## config.mk

```make
export PLATFORM = asap7
export DESIGN_NAME = oddr_serializer_flat
export DESIGN_NICKNAME = d
export VERILOG_FILES = /design/src/rtl/oddr_pkg.sv /design/src/rtl/oddr_serializer_if.sv /design/src/rtl/oddr_out_stage.sv /design/src/rtl/oddr_serializer.sv /design/src/flat_wrapper.sv
export SDC_FILE = /design/constraint.sdc
export NUM_CORES = 1
export LEC_CHECK = 0
export ABC_AREA = 1
export BUFFER_PORTS_ARGS = -buffer_cell BUFx2_ASAP7_75t_R
export CORE_ASPECT_RATIO = 1.25
export CORE_MARGIN = 1
export CORE_UTILIZATION = 40
export CORNER = BC
export CTS_BUF_LIST = BUFx16f_ASAP7_75t_R
export DETAILED_ROUTE_END_ITERATION = 12
export PLACE_DENSITY = 0.71
export SETUP_SLACK_MARGIN = 40.0
export SYNTH_ARGS = -nofsm -noshare
export SYNTH_HDL_FRONTEND = slang
export SYNTH_SLANG_ARGS = --single-unit
```

## constraint.sdc

```tcl
# times in ps, capacitances in fF
create_clock -name C -period 175 [get_ports C]
set_input_delay 8.75 -clock C [delete_from_list [all_inputs] [get_ports C]]
set_output_delay 8.75 -clock C [all_outputs]
set_load 3 [all_outputs]
```

## src/rtl/oddr_pkg.sv

```systemverilog
// Shared helpers for the ODDR serializer and its future deserializer twin:
// word/pair sizing and the bit-order convention for pairs.
package oddr_pkg;

   localparam int MAX_W = 64;
   localparam int IDX_W = $clog2(MAX_W);

   typedef struct packed {
      logic first;   // shown while C is high
      logic second;  // shown while C is low
   } pair_t;

   function automatic int np(input int width);
      return width / 2;
   endfunction

   function automatic int cnt_w(input int width);
      return (np(width) > 1) ? $clog2(np(width)) : 1;
   endfunction

   // Pair idx of a width-bit word, in the order it goes on the wire.
   function automatic pair_t pair_sel(input logic [MAX_W-1:0] w, input int width,
                                      input int idx, input bit lsb_first);
      logic [IDX_W-1:0] i0;
      logic [IDX_W-1:0] i1;
      pair_t            p;
      if (lsb_first) begin
         i0 = IDX_W'(2 * idx);
         i1 = IDX_W'(2 * idx + 1);
      end else begin
         i0 = IDX_W'(width - 1 - 2 * idx);
         i1 = IDX_W'(width - 2 - 2 * idx);
      end
      p.first  = w[i0];
      p.second = w[i1];
      return p;
   endfunction

   // Drops pair 0 so the next pair to send sits where pair_sel(.., 0, ..) looks.
   function automatic logic [MAX_W-1:0] pair_shift(input logic [MAX_W-1:0] w, input bit lsb_first);
      return lsb_first ? (w >> 2) : (w << 2);
   endfunction

endpackage

```

## src/rtl/oddr_serializer_if.sv

```systemverilog
// Word handshake plus DDR pad-side outputs of the serializer.
interface oddr_serializer_if #(parameter int DATA_WIDTH = 8);

   logic [DATA_WIDTH-1:0] S_DATA;
   logic                  S_VALID;
   logic                  S_READY;
   logic                  Q;
   logic                  T;
   logic                  FRAME;
   logic                  BUSY;

   modport master (output S_DATA, S_VALID, input S_READY, Q, T, FRAME, BUSY);
   modport slave  (input S_DATA, S_VALID, output S_READY, Q, T, FRAME, BUSY);

endinterface

```

## src/rtl/oddr_out_stage.sv

```systemverilog
// ODDRE1-like output stage: two data registers and a tristate register,
// with Q muxed by the level of C (same-edge launch of both bits).
module oddr_out_stage
   import oddr_pkg::*;
#(
   parameter logic SRVAL         = 1'b0,
   parameter logic IDLE_VAL      = 1'b0,
   parameter bit   TRISTATE_IDLE = 1'b1
) (
   input  logic  c_i,
   input  logic  r_ni,
   input  logic  load_i,
   input  pair_t pair_i,
   output logic  q_o,
   output logic  t_o
);

   logic d1_q, d1_d;
   logic d2_q, d2_d;
   logic t_q, t_d;

   always_comb begin
      d1_d = IDLE_VAL;
      d2_d = IDLE_VAL;
      t_d  = TRISTATE_IDLE;
      if (load_i) begin
         d1_d = pair_i.first;
         d2_d = pair_i.second;
         t_d  = 1'b0;
      end
   end

   always_ff @(posedge c_i) begin
      if (!r_ni) begin
         d1_q <= SRVAL;
         d2_q <= SRVAL;
         t_q  <= TRISTATE_IDLE;
      end else begin
         d1_q <= d1_d;
         d2_q <= d2_d;
         t_q  <= t_d;
      end
   end

   // Glitch-free by construction only if d1/d2 settle well inside the high phase.
   assign q_o = c_i ? d1_q : d2_q;
   assign t_o = t_q;

endmodule

```

## src/rtl/oddr_serializer.sv

```systemverilog
// Parallel-to-DDR serializer: accepts a word over valid/ready and sends it
// two bits per C cycle, back-to-back words with no bubble.
module oddr_serializer
   import oddr_pkg::*;
#(
   parameter int   DATA_WIDTH    = 8,
   parameter int   LSB_FIRST     = 1,
   parameter logic SRVAL         = 1'b0,
   parameter logic IDLE_VAL      = 1'b0,
   parameter int   TRISTATE_IDLE = 1
) (
   input  logic               C,
   input  logic               R,
   oddr_serializer_if.slave   bus
);

   localparam int NP  = np(DATA_WIDTH);
   localparam int CW  = cnt_w(DATA_WIDTH);
   localparam bit LSB = (LSB_FIRST != 0);

   logic [CW-1:0]         cnt_q, cnt_d;
   logic [DATA_WIDTH-1:0] sh_q, sh_d;
   logic                  frame_q, frame_d;
   logic                  busy_q, busy_d;
   logic                  ready, xfer, load;
   pair_t                 pair;
   logic [MAX_W-1:0]      word_ext, sh_ext;

   assign word_ext = MAX_W'(bus.S_DATA);
   assign sh_ext   = MAX_W'(sh_q);

   // Ready as soon as the last queued pair is on the wire, which is what makes streaming gapless.
   assign ready = R & (cnt_q == '0);
   assign xfer  = bus.S_VALID & ready;

   always_comb begin
      cnt_d   = cnt_q;
      sh_d    = sh_q;
      frame_d = 1'b0;
      busy_d  = 1'b0;
      load    = 1'b0;
      pair    = '0;
      if (xfer) begin
         pair    = pair_sel(word_ext, DATA_WIDTH, 0, LSB);
         sh_d    = DATA_WIDTH'(pair_shift(word_ext, LSB));
         cnt_d   = CW'(NP - 1);
         frame_d = 1'b1;
         busy_d  = 1'b1;
         load    = 1'b1;
      end else if (cnt_q != '0) begin
         pair    = pair_sel(sh_ext, DATA_WIDTH, 0, LSB);
         sh_d    = DATA_WIDTH'(pair_shift(sh_ext, LSB));
         cnt_d   = cnt_q - CW'(1);
         busy_d  = 1'b1;
         load    = 1'b1;
      end
   end

   always_ff @(posedge C) begin
      if (!R) begin
         cnt_q   <= '0;
         sh_q    <= '0;
         frame_q <= 1'b0;
         busy_q  <= 1'b0;
      end else begin
         cnt_q   <= cnt_d;
         sh_q    <= sh_d;
         frame_q <= frame_d;
         busy_q  <= busy_d;
      end
   end

   oddr_out_stage #(
      .SRVAL         (SRVAL),
      .IDLE_VAL      (IDLE_VAL),
      .TRISTATE_IDLE (TRISTATE_IDLE != 0)
   ) u_out (
      .c_i    (C),
      .r_ni   (R),
      .load_i (load),
      .pair_i (pair),
      .q_o    (bus.Q),
      .t_o    (bus.T)
   );

   assign bus.S_READY = ready;
   assign bus.FRAME   = frame_q;
   assign bus.BUSY    = busy_q;

endmodule

```

## src/flat_wrapper.sv

```systemverilog
// flat-port wrapper written by rule: the top's interface ports become plain ports
module oddr_serializer_flat import oddr_pkg::*;
#(
   parameter int   DATA_WIDTH    = 8,
   parameter int   LSB_FIRST     = 1,
   parameter logic SRVAL         = 1'b0,
   parameter logic IDLE_VAL      = 1'b0,
   parameter int   TRISTATE_IDLE = 1
)
  (C, R, bus_S_DATA, bus_S_VALID, bus_S_READY, bus_Q, bus_T, bus_FRAME, bus_BUSY);
  oddr_serializer_if #(.DATA_WIDTH(DATA_WIDTH)) bus_i ();
  input  logic C;
  input  logic R;
  input wire logic [$bits(bus_i.S_DATA)-1:0] bus_S_DATA;
  input wire logic [$bits(bus_i.S_VALID)-1:0] bus_S_VALID;
  output wire logic [$bits(bus_i.S_READY)-1:0] bus_S_READY;
  output wire logic [$bits(bus_i.Q)-1:0] bus_Q;
  output wire logic [$bits(bus_i.T)-1:0] bus_T;
  output wire logic [$bits(bus_i.FRAME)-1:0] bus_FRAME;
  output wire logic [$bits(bus_i.BUSY)-1:0] bus_BUSY;
  assign bus_i.S_DATA = bus_S_DATA;
  assign bus_i.S_VALID = bus_S_VALID;
  assign bus_S_READY = bus_i.S_READY;
  assign bus_Q = bus_i.Q;
  assign bus_T = bus_i.T;
  assign bus_FRAME = bus_i.FRAME;
  assign bus_BUSY = bus_i.BUSY;
  oddr_serializer #(.DATA_WIDTH(DATA_WIDTH), .LSB_FIRST(LSB_FIRST), .SRVAL(SRVAL), .IDLE_VAL(IDLE_VAL), .TRISTATE_IDLE(TRISTATE_IDLE)) u_core (.C(C), .R(R), .bus(bus_i));
endmodule
```

==> results of run 1 <==
[final cells by class]
class,count,area share [%]
clock buffers,8,14.20
clock inverters,2,0.5324
inverters,16,4.703
multi-input cells,44,30.88
flip-flops and latches,13,23.25
well taps,38,6.744
repair buffers,38,19.70
[critical path, cell delays in order]
cell,delay [ps]
BUFx16f,13
BUFx16f,14
NOR2x2,5
AO21x1,12
BUFx3,14
[registers in the layout (all words and copies together) (netlist names)]
signal	count
u_core.bus.BUSY	1
u_core.bus.FRAME	1
u_core.cnt_q	2
u_core.sh_q	6
u_core.u_out.d1_q	1
u_core.u_out.d2_q	1
u_core.u_out.t_o	1
[placed cells by master (no fill, tap or decap)]
cell      Yosys  final
AND2x2        3      3
AO21x1        1      1
AOI21x1      10     10
BUFx16f       0      7
BUFx2         0     26
BUFx3         1      8
BUFx6f        0      5
DFFHQNx1     13     11
DFFHQNx2      0      2
INVx1        13     15
INVx2         2      2
INVx4         1      1
NAND2x1      10     10
NAND2x2       1      1
NAND3x2       1      1
NOR2x1        3      1
NOR2x2        2      4
NOR3x1        4      4
OAI21x1       4      4
OR2x2         3      3
OR4x1         2      2
[worst min path at each step]
| stage | startpoint | endpoint | slack, ps | cells after the start |
|---|---|---|---|---|
| 6_report | bus_S_VALID | u_core.sh_q[2] | 3 | 3 |
| 5_1_grt | bus_S_VALID | u_core.sh_q[2] | 4 | 3 |
| 4_1_cts | bus_S_VALID | u_core.sh_q[3] | 1 | 3 |
| 3_5_place_dp | bus_S_DATA[0] | u_core.u_out.d1_q | 27 | 3 |
| 3_3_place_gp | bus_S_DATA[0] | u_core.u_out.d1_q | 27 | 3 |
| 2_1_floorplan | bus_S_DATA[0] | u_core.u_out.d1_q | 13 | 2 |
[metrics by stage]
step	util [%]	total power, mW
2_1_floorplan	-	0.1932
3_3_place_gp	53.29	0.2078
3_5_place_dp	53.29	0.2084
4_1_cts	70.53	0.6856
5_1_grt	74.14	0.7212
6_report	74.14	0.7059
[cell usage after synthesis]
| master | count | area (µm²) |
|---|---|---|
| NAND2x2 | 1 | 0.1458 |
| OAI21x1 | 4 | 0.4666 |
| INVx4 | 1 | 0.08748 |
| NOR2x1 | 3 | 0.2624 |
| OR2x2 | 3 | 0.2624 |
| NOR3x1 | 4 | 0.6415 |
| INVx1 | 13 | 0.5686 |
| INVx2 | 2 | 0.1166 |
| AND2x2 | 3 | 0.2624 |
| AO21x1 | 1 | 0.08748 |
| OR4x1 | 2 | 0.2041 |
| NAND2x1 | 10 | 0.8748 |
| DFFHQNx1 | 13 | 3.791 |
| NAND3x2 | 1 | 0.2916 |
| NOR2x2 | 2 | 0.2916 |
| BUFx3 | 1 | 0.08748 |
| AOI21x1 | 10 | 1.166 |
[power by group through the flow]
stage	sequential, mW	clock (mW)	combinational (mW)
finish	0.134	0.460	0.112
global placement	0.139	0.00213	0.0670
global route	0.134	0.471	0.116
detailed placement	0.139	0.00213	0.0674
CTS	0.135	0.461	0.0898
floorplan	0.138	0.00144	0.0535
[what timing repair did]
action,CTS,global route
setup buffers,4,7
setup endpoints to repair,13,14
hold endpoints to repair,8,0
resized for setup,4,2
hold buffers,13,0
pin swaps,6,4
[cells by family after synthesis]
kind of cell	count (synthesis)	synth area share (%)
simple gates	29	33.69
compound gates	15	17.91
flops	13	39.45
buf+inv	17	8.953
[routing by layer]
| metal | share of wire [%] | GRT usage (%) |
|---|---|---|
| M2 | 33 | 8.379 |
| M3 | 52 | 8.544 |
| M4 | 6.2 | 2.439 |
| M5 | 8.4 | 6.005 |
| M6 | 0 | 0 |
| M7 | 0 | 0 |
==> metrics.txt, run 1 <==
WL M2=59 µm; final antenna-violating net count=0; CP required=166 ps; Switching Fraction=22.11%; drc violations=0; source of the worst register-to-register timing path=u_core.cnt_q[0]; crit path DAT=147 ps; WL final=178 µm; Post-Syn Nets=85; Die W=6.383 µm; Die Y=7.479 µm; total leakage power=10.64 nW; Reg area=3.820 µm²; final setup vio count=0; Critical Path Start Type=clock port; via/cell ratio=4.572; Multi-input gate area=5.074 µm²; Power Dens Cells=42960 nW/µm²; share of layout cells above drive strength 1=52.07%; critical path endpoint=bus_Q; synth warn=1; maximum vdd drop=0.02352 V; IO Count=16; Setup Crit Path Kind=clock port to output port; Placer Congestion=0.4573; Mapped Area=9.608 µm²; clock slew at reported path FFs=7 ps; CTS tree=built; Initial Util=43.35%; Fin Hold WS=3.001 ps; setup ws final=19.30 ps; First DRT Iteration DRCs=11; non-filler cells, final=159; relative slew slack=88.31%; power share of the combinational group=15.8%; Remaining Overflow, GRT=0; total track usage=5.038%; r2r setup slk=31 ps; power share of the clock group=65.2%; r2r endpoint=u_core.sh_q[2]; CP Launch Point=C; fin nets=132; Layout fillers=97; post-synthesis sequential area ratio=39.45%; max-slew violation count=0; core box area=22.16 µm²; # rows=19; Worst-Skew Late Latency=41 ps; max cap viols=0; Placed Cells=126; crit path capture type=output port; design area=16.43 µm²; first-pass GRT wire length=288 µm; Fin. Hold Viols=0; critical-path maximum fanout=2; Post-DP HPWL=109.5 µm; largest net degree at the start of global routing=10; Die Footprint=47.74 µm²; Vias=727; routed len/inst=1.119 µm; M4 Routed Length=11 µm; number of synthesized register bits=13; count of unique library cells instantiated by Yosys=17; worst-margin pin slew=37.39 ps; Hold WC Path Type=primary input to register; TNS Setup=0 ps; syn avg cell area=0.1298 µm²; Psw=0.1561 mW; RSZ-0062 raised after global routing=true; M3 wire length=92 µm; Worst R2R Path Depth=7; P_int=0.5498 mW; port bufs=15; dpl cell area=11.81 µm²; P&R area growth vs syn=71.02%; Cells after Synth=74; vias in the first global route=769; part of the power in registers=19.0%; clk_skew=1.033 ps; # diodes=0; run status=completed; pre-CTS WS=20.57 ps; drt pass-1 iters=2
Power figures use the tool's default switching activity.
==> inputs of run 2 (changes only) <==
- ABC_AREA: 1 -> default
- PLACE_DENSITY: 0.71 -> 0.72
==> run 2 against run 1 <==
Sequential cell count stayed put. Synthesized area is 15% lower. Critical path type unchanged. Synthesized cell count is 19% lower.
==> metrics.txt, run 2 <==
run status=completed; critical-path maximum fanout=2 (unchanged); end-of-flow core utilization=67.19% (-7.0 points); via/cell ratio=4.648 (+1.7%); source of the worst register-to-register timing path=u_core.cnt_q[0]; Layout fillers=95 (-2.1%); # diodes=0 (unchanged); Hold WC Path Type=primary input to register; IO Count=16 (unchanged); Die Y=7.038 µm (-5.9%); M4 Routed Length=16 µm (+45%); Synth Flop Type=DFFHQNx1; largest registers=u_core.sh_q: 6 flops, u_core.cnt_q: 2 flops; Post-DP HPWL=90.80 µm (-17%); final setup vio count=0 (unchanged); M3 wire length=66 µm (-28%); total leakage power=8.737 nW (-18%); critical path's most frequent cell=BUFx16f; WHS Path Cells=3 (unchanged); synth warn=1 (unchanged); Hold Crit Start=bus_S_DATA[7]; drt pass-1 iters=2 (unchanged); Post-Syn Nets=71 (-16%); CP top delay family=buffers and inverters; non-filler cells, final=125 (-21%); maximum vdd drop=0.02410 V (+2.5%); Cells after Synth=60 (-19%); First DRT Iteration DRCs=21 (+10); total track usage=4.827% (-0.21 points); syn avg cell area=0.1354 µm² (+4.2%); drc violations=0 (unchanged); most frequent cell after synthesis=DFFHQNx1; Setup Crit Path Kind=clock port to output port; slowest CP cell=OA21x2; Remaining Overflow, GRT=0 (unchanged); max cap viols=0 (unchanged); setup ws final=15.47 ps (-3.834 ps); Yosys top cell by area=DFFHQNx1; max reg flops=6 (unchanged); Die Footprint=42.44 µm² (-11%); fin nets=100 (-24%); WL final=139 µm (-22%); CP Depth=5 (unchanged); number of synthesized register bits=13 (unchanged); clk_skew=0.5849 ps (-0.4480 ps); most area-consuming cells after synthesis=DFFHQNx1 47%, OA211x2 7.2%, NAND2x1 6.5%; share of layout cells above drive strength 1=57.30% (+5.2 points); XOR/XNOR Fraction of Synth Area=1.975% (+2.0 points); Largest Register=u_core.sh_q; crit path DAT=151 ps (+4 ps); Synth top cells by count=13 x DFFHQNx1, 8 x INVx1, 6 x NAND2x1; routed len/inst=1.112 µm (-0.67%); post-synthesis sequential area ratio=46.68% (+7.2 points); Fin. Hold Viols=0 (unchanged); relative slew slack=88.79% (+0.48 points); # rows=18 (-1); most frequent cells in the layout=19 x BUFx2, 11 x DFFHQNx1, 10 x INVx1; first-pass GRT wire length=241 µm (-16%); Initial Util=41.82% (-1.5 points); CP bufs+invs=3 (unchanged); post-synthesis compound-gate area fraction=15.44% (-2.5 points); Die W=6.030 µm (-5.5%); Worst-Skew Late Latency=40 ps (about the same); WL M2=50 µm (-15%); P&R area growth vs syn=60.68%; clock slew at reported path FFs=7 ps (about the same); post-synth top area share=46.68% (+7.2 points); CP required=166 ps (about the same); r2r endpoint=u_core.sh_q[0]; Min-Delay Endpoint=u_core.sh_q[5]; largest family of logic cells by synthesized area=simple AND/OR/NAND/NOR gates; Vias=581 (-20%); Placed Cells=108 (-14%); RSZ-0062 raised after global routing=true; CTS tree=built; Adder-Cell Fraction of Synth Area=0% (unchanged); largest net degree at the start of global routing=13 (+3); pre-CTS WS=42.82 ps (+22.25 ps); commonest non-fill, non-tap cell in the layout=BUFx2; vias in the first global route=662 (-14%); TNS Setup=0 ps (unchanged); area share of and/or/nand/nor cells after synthesis=26.21% (-7.5 points); critical path cell sequence=BUFx16f > BUFx16f > NAND2x2 > OA21x2 > BUFx6f; Critical Path Start Type=clock port; Worst R2R Path Depth=4 (-3); Mapped Area=8.121 µm² (-15%); r2r setup slk=44 ps (+13 ps); core box area=19.42 µm² (-12%); count of unique library cells instantiated by Yosys=15 (-2); port bufs=15 (unchanged); final antenna-violating net count=0 (unchanged); worst-margin pin slew=35.86 ps (-1.536 ps); Top Layer Used=M5; crit path capture type=output port; max-slew violation count=0 (unchanged); asr flop ratio synth=0% (unchanged); Placer Congestion=0.4762 (+4.1%); Slowest Stage Delay on Critical Path=17 ps (+3 ps); Power Dens Cells=55820 nW/µm² (+30%)
-- run 2: cell count changes after synthesis, sizes merged, moves of 5 or more --
cell,previous run,this run
AND3,0,5
AOI21,10,0
OA211,0,5
INV,16,8
-- run 2: power by group --
part	leakage (nW)	internal (mW)	switching (mW)
registers	2.16	0.135	0.00894
logic	3.92	0.0414	0.0343
clock network	2.66	0.399	0.109
total	8.74	0.576	0.152
-- run 2: repair_timing --
| action | in CTS | in global routing |
|---|---|---|
| setup buffers | 2 | 0 |
| endpoints found under the setup margin | 2 | 2 |
| endpoints found under the hold margin | 6 | 0 |
| pin swaps | 0 | 1 |
| gates resized for setup | 6 | 1 |
| hold buffers | 6 | 0 |
-- run 2: cell families (layout without fill, tap and decap cells) --
group,Yosys count,count (layout)
AOI/OAI and AO/OA,12,12
xor gates and xnor gates,1,1
buffers and inverters,11,40
DFF,13,13
and+or+nand+nor,23,23
-- run 2: worst max-delay path by stage --
| stage | startpoint | endpoint | slack, ps |
|---|---|---|---|
| global route | C | bus_Q | 14 |
| floorplan | u_core.cnt_q[0] | u_core.sh_q[0] | 42 |
| detailed placement | C | bus_Q | 43 |
| finish | C | bus_Q | 15 |
| global placement | C | bus_Q | 43 |
| CTS | C | bus_Q | 15 |
-- run 2: layout make-up --
cell class	count	area, µm²	area share (%)
Clock buffer	8	2.391	18.32
Tap cell	36	1.050	8.045
Sequential cell	13	3.820	29.27
Multi-Input combinational cell	36	3.703	28.38
Clock inverter	2	0.08748	0.6704
Inverter	8	0.3499	2.682
Timing Repair Buffer	22	1.648	12.63
-- run 2: stage by stage --
step	power [mW]	hold slack (ps)	instance area, µm²
6_report	0.7283	0.6743	13.05
5_1_grt	0.7425	0.8191	13.05
4_1_cts	0.7298	0.4980	13.03
3_5_place_dp	0.2457	31.09	9.827
3_3_place_gp	0.2452	31.06	9.827
2_1_floorplan	0.2287	8.983	8.121
-- run 2: worst min-delay path, cell delays in order --
cell and delay [ps]:
BUFx2 10, BUFx2 12, OA211x2 21
-- run 2: per-layer routing --
metal	track usage, %	up-vias
M1	-	250
M2	7.608	291
M3	8.676	32
M4	4.397	8
M5	3.514	0
M6	0	0
M7	0	-
==> inputs of run 3 (changes only) <==
- PLACE_DENSITY: 0.72 -> 0.74
- clock period: 175 -> 130 ps (I/O delays scaled with it)
==> run 3 against run 2 <==
The flow now finishes with violations (setup timing). Core utilization rose by 6.5 points. Wire length rose by 10%. Sequential cell count did not move. Non-clock buffer count rose by 9. Hold slack got worse by 0.28 ps. Critical path type unchanged. Critical endpoint unchanged.
==> metrics.txt, run 3 (same netlist as run 2, synthesis figures left out) <==
worst-margin pin slew=39.32 ps (+3.459 ps); final setup vio count=2 (+2); clk_skew=1.081 ps (+0.4959 ps); first-pass GRT wire length=262 µm (+8.7%); clock slew at reported path FFs=7 ps (about the same); max cap viols=0 (unchanged); # diodes=0 (unchanged); largest registers=u_core.sh_q: 6 flops, u_core.cnt_q: 2 flops; Slowest Stage Delay on Critical Path=17 ps (about the same); critical path cell sequence=BUFx16f > BUFx16f > NAND2x2 > OA21x2 > BUFx6f; CP Launch Point=C; critical-path maximum fanout=2 (unchanged); source of the worst register-to-register timing path=u_core.cnt_q[0]; P&R area growth vs syn=76.12%; max reg flops=6 (unchanged); crit path DAT=128 ps (-23 ps); IO Count=16 (unchanged); setup ws final=-4.729 ps (-20.20 ps); Placer Congestion=0.4789 (+0.57%); routed len/inst=1.142 µm (+2.7%); run status=complete, but fails checks; most frequent cells in the layout=21 x BUFx2, 11 x DFFHQNx1, 8 x INVx1; CP top delay family=buffers and inverters; WL final=153 µm (+10%); Initial Util=41.82% (unchanged); vias in the first global route=728 (+10%); Critical Path Start Type=clock port; Die W=6.030 µm (unchanged); violated checks=setup timing; First DRT Iteration DRCs=0 (-100%); critical path's most frequent cell=BUFx16f; Hold Crit Start=bus_S_DATA[2]; maximum vdd drop=0.02975 V (+23%); max-slew violation count=0 (unchanged); share of layout cells above drive strength 1=64.29% (+7.0 points); WL M2=51 µm (+2.0%); final antenna-violating net count=0 (unchanged); TNS Setup=-8.343 ps (-8.343 ps); Fin Hold WS=0.3908 ps (-0.2835 ps); Die Y=7.038 µm (unchanged); fin nets=109 (+9.0%); Power Dens Cells=71490 nW/µm² (+28%); Vias=637 (+9.6%); Die Footprint=42.44 µm² (unchanged); drc violations=0 (unchanged); relative slew slack=87.71% (-1.1 points); CP required=124 ps (-43 ps); total leakage power=10.06 nW (+15%); largest net degree at the start of global routing=13 (unchanged); min Tclk post-route=134.7 ps; drt pass-1 iters=1 (-1); Worst-Skew Late Latency=41 ps (about the same); Placed Cells=109 (+0.93%); Post-DP HPWL=97.30 µm (+7.2%); port bufs=15 (unchanged); Remaining Overflow, GRT=0 (unchanged); CP bufs+invs=3 (unchanged); slowest CP cell=OA21x2; ratio of final minimum period to clock period=103.6%; Fin. Hold Viols=0 (unchanged); crit path capture type=output port; commonest non-fill, non-tap cell in the layout=BUFx2; non-filler cells, final=134 (+7.2%); CTS tree=built; via/cell ratio=4.754 (+2.3%); Setup Crit Path Kind=clock port to output port; # rows=18 (unchanged); M3 wire length=74 µm (+12%); M4 Routed Length=18 µm (+13%); Largest Register=u_core.sh_q; Hold WC Path Type=primary input to register; fmax=7484 MHz; core box area=19.42 µm² (unchanged); total track usage=5.286% (+0.46 points); RSZ-0062 raised after global routing=true
[run 3: cell types whose count changed in the layout (fill, tap and decap cells not counted), sizes merged]
cell  delta
BUF      +9
[run 3: report_power, final]
group	switching (mW)	total (mW)	leakage, nW	internal [mW]
Combinational	0.0553	0.138	5.23	0.0824
Sequential	0.0135	0.196	2.16	0.182
Clock	0.151	0.689	2.67	0.539
[run 3: layout make-up]
cell class,instances,area [µm²]
repair buffers,31,2.639
fillers,89,5.118
multi-input cells,36,3.937
inverters,8,0.3645
flip-flops and latches,13,3.820
clock inverters,2,0.1021
well taps,36,1.050
clock buffers,8,2.391
[run 3: timing repair]
action                                  CTS  global route
endpoints found under the setup margin   19            19
hold buffers                             11             0
endpoints found under the hold margin    10             0
pin swaps                                 1             4
setup buffers                             3             2
resized for setup                        15             2
[run 3: metal layers]
layer,vias up,part of all wire [%],global-route usage [%]
M7,-,0,0
M6,0,0,0
M5,0,5.2,5.221
M4,14,12,3.988
M3,34,48,9.499
M2,321,33,7.841
M1,268,-,-
[run 3: through the flow]
step	instance area (µm²)	power, mW	setup WS, ps	utilization, %
after floorplan	8.267	0.3146	1.531	-
after global placement	10.12	0.3436	5.624	52.10
after detailed placement	10.12	0.3450	4.337	52.10
after CTS	14.01	1.016	-5.551	72.15
after global routing	14.30	1.041	-6.434	73.65
final	14.30	1.023	-4.729	73.65
[run 3: worst paths after layout]
kind,to,slack [ps],cells after the start
setup / recovery,bus_Q,-5,5
hold / removal,u_core.sh_q[0],0.4,3
setup reg to reg,u_core.sh_q[3],4,5
hold reg to reg,u_core.u_out.d1_q,53,2
[run 3: worst min-delay path: stages]
cell and delay (ps):
BUFx2 11, AND4x2 12, OR3x2 21
